**src/rtl/bypass_tracker_pkg.sv**
```systemverilog
// Shared stage indices and tracking-entry type for the decode bypass tracker.
// Data type defaults to a 32-bit GPR value.
package cpu_core_params;

  typedef logic [31:0] CpuData;

  localparam int STAGE_EXE  = 0;
  localparam int STAGE_MEM  = 1;
  localparam int STAGE_WB   = 2;
  localparam int STAGE_RF   = 3;
  localparam int NUM_STAGES = 3;

  typedef struct packed {
    logic       valid;
    logic [4:0] dest;
    logic       wen;
    logic       is_load;
  } bypass_entry_t;

  function automatic logic entry_hit(
    input bypass_entry_t e,
    input logic [4:0]    r
  );
    return e.valid && e.wen &&
           (e.dest == r) && (r != 5'd0);
  endfunction

endpackage

```
**src/rtl/bypass_port_match.sv**
```systemverilog
// One decode read port: youngest-match select and load-use stall.
// CPU_BYPASS_EN enables forwarding; otherwise any match stalls.
module bypass_port_match
  import cpu_core_params::*;
(
  input  bypass_entry_t entry [NUM_STAGES],
  input  logic [4:0]    src_reg,
  input  logic          mem_load_ok,
  output logic [0:2]    sel,
  output logic          stall
);

  logic [0:2] hit;

  always_comb begin
    for (int s = 0; s < NUM_STAGES; s++) begin
      hit[s] = entry_hit(entry[s], src_reg);
    end
  end

`ifdef CPU_BYPASS_EN
  logic unused_load;
  assign unused_load = entry[STAGE_WB].is_load;

  // Youngest stage wins; overlapping hits are expected.
  always_comb begin
    sel   = '0;
    stall = 1'b0;
    priority case (1'b1)
      hit[STAGE_EXE]: begin
        sel[STAGE_EXE] = 1'b1;
        stall = entry[STAGE_EXE].is_load;
      end
      hit[STAGE_MEM]: begin
        sel[STAGE_MEM] = 1'b1;
        stall = entry[STAGE_MEM].is_load &&
                !mem_load_ok;
      end
      hit[STAGE_WB]: begin
        sel[STAGE_WB] = 1'b1;
      end
      default: ;
    endcase
  end
`else
  logic unused_load;
  assign unused_load = ^{mem_load_ok,
                         entry[STAGE_EXE].is_load,
                         entry[STAGE_MEM].is_load,
                         entry[STAGE_WB].is_load};

  assign sel   = '0;
  assign stall = |hit;
`endif

endmodule

```
**src/rtl/bypass_tracker.sv**
```systemverilog
// Tracks GPR writers in EXE/MEM/WB and steers decode operand bypass.
// Build with CPU_BYPASS_EN for forwarding; default build interlocks.
module bypass_tracker
  import cpu_core_params::*;
#(
  parameter int  READ_PORTS = 2,
  parameter type DataType   = cpu_core_params::CpuData
) (
  input  logic        clock,
  input  logic        reset_n,
  input  logic        id_fire,
  input  logic [4:0]  id_dest,
  input  logic        id_wen,
  input  logic        id_is_load,
  input  logic        exe_fire,
  input  logic        mem_fire,
  input  logic        wb_fire,
  input  logic        flush,
  input  logic        mem_load_ok,
  input  DataType     exe_result,
  input  DataType     mem_result,
  input  DataType     wb_result,
  input  DataType     rf_data [READ_PORTS],
  input  logic [4:0]  src_reg [READ_PORTS],
  output logic [0:2]  fwd_select [READ_PORTS],
  output DataType     fwd_inputs [READ_PORTS][4],
  output logic        stall,
  output logic [31:0] stall_count
);

  bypass_entry_t stage_q [NUM_STAGES];
  bypass_entry_t stage_d [NUM_STAGES];
  logic [READ_PORTS-1:0] port_stall;

  always_comb begin
    stage_d = stage_q;

    if (flush) begin
      stage_d[STAGE_EXE].valid = 1'b0;
    end else if (id_fire) begin
      stage_d[STAGE_EXE] = '{valid:   1'b1,
                             dest:    id_dest,
                             wen:     id_wen,
                             is_load: id_is_load};
    end else if (exe_fire) begin
      stage_d[STAGE_EXE].valid = 1'b0;
    end

    if (flush) begin
      stage_d[STAGE_MEM].valid = 1'b0;
    end else if (exe_fire) begin
      stage_d[STAGE_MEM] = stage_q[STAGE_EXE];
    end else if (mem_fire) begin
      stage_d[STAGE_MEM].valid = 1'b0;
    end

    // WB still accepts MEM during a flush.
    if (mem_fire) begin
      stage_d[STAGE_WB] = stage_q[STAGE_MEM];
    end else if (wb_fire) begin
      stage_d[STAGE_WB].valid = 1'b0;
    end
  end

  always_ff @(posedge clock or negedge reset_n) begin
    if (!reset_n) begin
      for (int s = 0; s < NUM_STAGES; s++) begin
        stage_q[s] <= '0;
      end
    end else begin
      stage_q <= stage_d;
    end
  end

  for (genvar p = 0; p < READ_PORTS; p++) begin : g_port
    bypass_port_match u_match (
      .entry       (stage_q),
      .src_reg     (src_reg[p]),
      .mem_load_ok (mem_load_ok),
      .sel         (fwd_select[p]),
      .stall       (port_stall[p])
    );
  end

  always_comb begin
    for (int p = 0; p < READ_PORTS; p++) begin
      fwd_inputs[p][STAGE_EXE] = exe_result;
      fwd_inputs[p][STAGE_MEM] = mem_result;
      fwd_inputs[p][STAGE_WB]  = wb_result;
      fwd_inputs[p][STAGE_RF]  = rf_data[p];
    end
  end

  assign stall = |port_stall;

  always_ff @(posedge clock or negedge reset_n) begin
    if (!reset_n) begin
      stall_count <= '0;
    end else if (stall && (stall_count != '1)) begin
      stall_count <= stall_count + 32'd1;
    end
  end

endmodule
```
**config.mk**
```make
export PLATFORM = asap7
export DESIGN_NAME = bypass_tracker
export DESIGN_NICKNAME = d
export VERILOG_FILES = /design/src/rtl/bypass_tracker_pkg.sv /design/src/rtl/bypass_port_match.sv /design/src/rtl/bypass_tracker.sv
export SDC_FILE = /design/constraint.sdc
export NUM_CORES = 1
export LEC_CHECK = 0
export BUFFER_PORTS_ARGS = -buffer_cell BUFx2_ASAP7_75t_R
export CAP_MARGIN = 20
export CORE_ASPECT_RATIO = 1.2
export CORE_MARGIN = 0.75
export CORE_UTILIZATION = 30
export CORNER = TC
export DETAILED_ROUTE_END_ITERATION = 10
export PLACE_DENSITY = 0.75
export SLEW_MARGIN = 20
export SYNTH_ARGS = -nofsm -noshare
export SYNTH_HDL_FRONTEND = slang
export SYNTH_SLANG_ARGS = --single-unit
```
**constraint.sdc**
```tcl
# times in ps, capacitances in fF
create_clock -name clock -period 375 [get_ports clock]
set_input_delay 18.75 -clock clock [delete_from_list [all_inputs] [get_ports clock]]
set_output_delay 18.75 -clock clock [all_outputs]
set_load 1 [all_outputs]
```
==> results of run 1 <==
## cell usage after synthesis, types with 3 or more instances
cell           n
AND3x1        13
OA21x2         3
XOR2x2        25
BUFx2        266
AO32x1         3
AND4x1        10
OR5x1          4
XNOR2x2        3
INVx1         40
AND2x2        12
XNOR2x1       25
AND5x1         4
OR3x1          7
AND4x2         5
OR4x1          5
AO21x1         7
AOI21x1       16
NOR2x1        23
DFFASRHQNx1   53
NOR3x1         3
OA211x2        3
OR2x2          3
AND3x2        14
## report_power, final
| part | switching [mW] | total [mW] | leakage [nW] | internal (mW) |
|---|---|---|---|---|
| Sequential | 0.0283 | 0.207 | 9.97 | 0.179 |
| Clock | 0.0563 | 0.0963 | 1.13 | 0.0401 |
| Combinational | 0.0788 | 0.171 | 35.2 | 0.0925 |
| Total | 0.163 | 0.475 | 46.3 | 0.311 |
## cells by family after synthesis
group,count (synthesis)
and+or+nand+nor,108
AOI/OAI and AO/OA,37
other,2
DFF,53
xor gates and xnor gates,53
buffers and inverters,310
## state kept, by name (all words and copies together) (netlist names)
name and flops:
stall_count 32, stage_q 21
## worst reg2reg max path, delay by kind of cell (launching register included)
kind                   cells  stage delay (ps)
AO/OA/AOI/OAI              2               63
XOR/XNOR                   2               66
buffers and inverters      2               55
flip-flops                 1               74
AND/OR/NAND/NOR            2               76
## metrics by stage
step	total power, mW	area (um^2)	cells
after CTS	0.474	59.4	567
after global routing	0.495	60.3	577
after global placement	0.375	56.8	535
final	0.475	60.3	577
after floorplan	0.376	68.3	620
after detailed placement	0.376	56.8	535
## what timing repair did
item / 4_1_cts / 5_1_grt
endpoints found under the hold margin: 58 / 0
setup endpoints to repair: 0 / 1
hold buffers: 24 / 0
resized for setup: 0 / 0
setup buffers: 0 / 10
## routing by layer
metal,vias to the layer above,global-route usage [%],wire length (um)
M7,-,0,1
M6,10,2.94,63
M5,143,3.44,137
M4,281,1.92,123
M3,210,9.29,487
M2,1754,8.53,324
M1,1220,-,-
## area by class of cell
type | instances | area share [%]
repair buffers | 101 | 12.8
multi-input cells | 198 | 39.5
clock inverters | 1 | 0.193
tie cells | 59 | 4.28
flip-flops and latches | 53 | 33.3
clock buffers | 7 | 1.31
well taps | 118 | 5.71
inverters | 40 | 2.90
## worst paths after layout
kind,startpoint,to,slack [ps],cells past startpoint
max in group asynchronous,reset_n,stall_count[2]$_DFFE_PN0P_,274,3
min in group clock,id_wen,stage_q[17]$_DFFE_PN0P_,8,4
min,reset_n,stall_count[30]$_DFFE_PN0P_,-0.2,2
max reg2reg,stage_q[20]$_DFFE_PN0P_,stall_count[17]$_DFFE_PN0P_,24,8
max,stage_q[20]$_DFFE_PN0P_,stall_count[17]$_DFFE_PN0P_,24,8
min reg2reg,stage_q[1]$_DFFE_PN0P_,stage_q[1]$_DFFE_PN0P_,58,1
==> results.toml, run 1 <==
[status]
status = "complete, but fails checks"
violations = "hold timing"

[setup_path]
cp_data_required_time_ps = 419
crit_path_cell_trace = "XOR2x2, AND5x1, AO32x1, AO211x2, BUFx3, BUFx3, AND3x1, XNOR2x1"
cp_top_family = "simple AND/OR/NAND/NOR gates"
cp_max_fo = 7
critPathKind = "register to register"
end_kind = "register"
cp.arrival_ps = 395
cp_num_buf_inv = 2
cpMaxStageDelayCell = "DFFASRHQNx1"
startpoint_type = "register"
cp_slowest_stage_delay_ps = 74
timing.critical_path.mode_cell = "BUFx3"

[cts]
tritoncts = "done"
clk_pin_slew_ps = 32
cts_inserted_buffers = 5
cts_root_buffer = "BUFx4"
cts_max_path_buffers = 2
cts.sinks = 53
clk-insertion-delay-late_ps = 61
cts_max_level = 2

[yosys]
synth_cells = 563
synth-compound-area-share_pct = 6.54
synth_fa_ha_area_share_pct = 0
synth_ff_type = "DFFASRHQNx1"
ys_warn_count = 1
synthArstFlopShare_pct = 100
syn_area_um2 = 65.8
yosys.area_share.xor_xnor_pct = 13.5
synth_cell_types = 36
synth_comb_area_leader = "buffers and inverters"
synth.avg_cell_area_um2 = 0.117
synthSimpleGateAreaFrac_pct = 16.1
ys_seq_elements = 53
yosys-top-cells-area = "DFFASRHQNx1 31%, BUFx2 29%, XNOR2x1 6.6%"
seq_area_frac_synth_pct = 30.5
yosys.area.top_type_share_pct = 30.5
yosys.area.top_type = "DFFASRHQNx1"

[place]
dp_hpwl_um = 850
numPortBuffers = 55
post-place-ws_ps = 26.8
place.gp.congestion = 0.511

[floorplanning]
dieHeight_um = 17.7
chipWidth_um = 15.0
core_area_um2 = 215
initial_utilization_pct = 30.6
dieArea_um2 = 266
rows = 59
io_pins = 480

[sta]
hold_violations = 1
fin_crit_sh_pct = 93.6
holdWs_ps = -0.158
finalMaxSlewViolations = 0
fin_skew_ps = 4.97
maxSlewHeadroom_pct = 40.7
tns_ps = 0
setup_viol = 0
min_period_ps = 351
clock.fmax_mhz = 2850
rsz0062_at_grt = "false"
worst_slack_ps = 23.9
worstMarginPinSlew_ps = 190

[detailed_routing]
route.detailed.drc = 0
ant_nets = 0
wl_per_cell_um = 1.97
postRouteWirelength_um = 1140
drt-pass1-iter-count = 2
vias = 3618
routed_via_density = 6.27
drtIter0Drc = 119

[global_route]
grt_pass1_wl_um = 1690
grt_pass1_vias = 3420
grt_usage_pct = 5.01
grt_max_degree = 42
overflow = 0

[finish]
most-common-layout-cells = "80 x BUFx2, 53 x DFFASRHQNx1, 53 x TIEHIx1"
final_core_util_pct = 28.0
area.sequential_um2 = 20.1
final_layout_size_suffix_gt1_share_pct = 39.7
diodes = 0
nets = 643
nFillCells = 904
multi_input_area_um2 = 23.8
layout_commonest_cell = "BUFx2"
syn_to_final_growth_pct = -8.37

[hold_path]
hold_class = "primary input to asynchronous set/reset pin"

[flow_run]
drv_cap = 0

[power]
ir_worst_vdd_uv = 1900
powerDensity_mw_per_mm2 = 7870
leakage_nw = 46.3
Power figures use the tool's default switching activity.
==> inputs of run 2 (changes only) <==
--- a/constraint.sdc
+++ b/constraint.sdc
@@ -4,2 +4,2 @@
 set_output_delay 18.75 -clock clock [all_outputs]
-set_load 1 [all_outputs]
+set_load 5 [all_outputs]
==> run 2 against run 1 <==
Net effect: the run now ends clean; largest power group unchanged; core utilization decreased by 0.12 points; via count fell by 1.4%; combinational power rose by 16%; setup slack got worse by 0.87 ps; hold slack better by 0.43 ps; cell area down 0.44%; clock power about the same.
==> results.toml, run 2 (synthesized netlist as in run 1, its figures left out) <==
[global_route]
grt_max_degree = 42
grt_pass1_vias = 3463
grt_usage_pct = 5.03
overflow = 0
grt_pass1_wl_um = 1700

[setup_path]
end_kind = "output pin"
rr_startpoint = "stage_q[20]$_DFFE_PN0P_"
rrSetupSlack_ps = 30
reg2reg_to = "stall_count[17]$_DFFE_PN0P_"
cp.arrival_ps = 333
startpoint_type = "register"
cp_data_required_time_ps = 356
critPathLaunch = "stage_q[20]$_DFFE_PN0P_"
cp_max_fo = 17
r2r_cells = 8
endpoint = "stall"
critPathKind = "register to output pin"

[flow_run]
drv_cap = 0

[place]
numPortBuffers = 55
place_area_um2 = 56.8
post-place-ws_ps = 26.8
place_inst = 535
dp_hpwl_um = 850
place.gp.congestion = 0.511

[finish]
reg_top3 = "stall_count (32), stage_q (21)"
layout_commonest_cell = "BUFx2"
area.sequential_um2 = 20.1
diodes = 0
finalNonFillerCells = 574
most-common-layout-cells = "80 x BUFx2, 53 x DFFASRHQNx1, 53 x TIEHIx1"
syn_to_final_growth_pct = -8.77
final_core_util_pct = 27.9
largest_reg_flops = 32
largest-register = "stall_count"
multi_input_area_um2 = 23.8
stdcell_area_um2 = 60.0
final_layout_size_suffix_gt1_share_pct = 39.3
nets = 640
nFillCells = 904

[floorplanning]
io_pins = 480
core_area_um2 = 215
dieArea_um2 = 266
dieHeight_um = 17.7
rows = 59
initial_utilization_pct = 30.6
chipWidth_um = 15.0

[sta]
setup_viol = 0
tns_ps = 0
holdWs_ps = 0.274
worstMarginPinSlew_ps = 189
hold_violations = 0
worst_slack_ps = 23.0
maxSlewHeadroom_pct = 40.9
fin_crit_sh_pct = 93.9
clock.fmax_mhz = 2840
finalMaxSlewViolations = 0
min_period_ps = 352
rsz0062_at_grt = "false"
fin_skew_ps = 5.03

[detailed_routing]
wl_m2_um = 322
wl_per_cell_um = 1.96
route.detailed.drc = 0
route.m4.wl_um = 123
wl_m3_um = 479
routed_via_density = 6.21
vias = 3566
ant_nets = 0
postRouteWirelength_um = 1130
drt-pass1-iter-count = 3
drtIter0Drc = 109

[cts]
cts_max_level = 2
tritoncts = "done"
cts_inserted_buffers = 5
cts_max_path_buffers = 2
clk-insertion-delay-late_ps = 61
clk_pin_slew_ps = 32
cts_root_buffer = "BUFx4"
cts.sinks = 53

[power]
p_comb_share_pct = 39.5
switching_share_pct = 38.0
internal_power_mw = 0.311
p_switching_mw = 0.190
leakage_nw = 45.9
ir_worst_vdd_uv = 1900
power_frac_clock_pct = 19.2
fin_total_pwr_mw = 0.501
seqPwrFrac_pct = 41.3
powerDensity_mw_per_mm2 = 8350

[hold_path]
hold_class = "primary input to asynchronous set/reset pin"

[status]
status = "completed"
==> run 2: how the worst min path moves through the flow <==
stage / from / endpoint / slack (ps)
2_1_floorplan: reset_n / stage_q[10]$_DFFE_PN0P_ / -2
3_3_place_gp: flush / stage_q[15]$_DFFE_PN0P_ / 35
3_5_place_dp: flush / stage_q[15]$_DFFE_PN0P_ / 34
4_1_cts: reset_n / stall_count[30]$_DFFE_PN0P_ / 2
5_1_grt: reset_n / stall_count[10]$_DFFE_PN0P_ / 1
6_report: reset_n / stall_count[30]$_DFFE_PN0P_ / 0.3
==> run 2: power groups by stage <==
stage | combinational, mW | sequential [mW] | clock, mW
after floorplan | 0.257 | 0.216 | 0
after global placement | 0.190 | 0.213 | 0
after detailed placement | 0.191 | 0.214 | 0
after CTS | 0.201 | 0.207 | 0.0987
after global routing | 0.208 | 0.210 | 0.103
final | 0.198 | 0.207 | 0.0963
==> run 2: per-layer routing <==
metal,global-route usage (%),up-vias,share of wire [%]
M4,1.92,285,11
M3,9.42,203,43
M7,0,-,0
M5,3.44,137,12
M1,-,1215,-
M6,2.94,8,5.5
M2,8.51,1718,29
==> run 2: timing repair <==
action                                 CTS  global route
resized for setup                        0             0
endpoints found under the hold margin   58             0
setup endpoints to repair                1             0
hold buffers                            24             0
setup buffers                            7             0
==> run 2: cell type report <==
type,count,area share (%)
clock inverters,1,0.194
repair buffers,98,12.5
inverters,40,2.91
well taps,118,5.73
tie cells,59,4.30
clock buffers,7,1.31
multi-input cells,198,39.6
flip-flops and latches,53,33.5
==> run 2: worst max-delay path: stages (launching register included) <==
cell	delay (ps)
DFFASRHQNx1	75
XOR2x2	41
AND5x1	39
AO32x1	30
AO211x2	28
BUFx6f	26
BUFx2	32
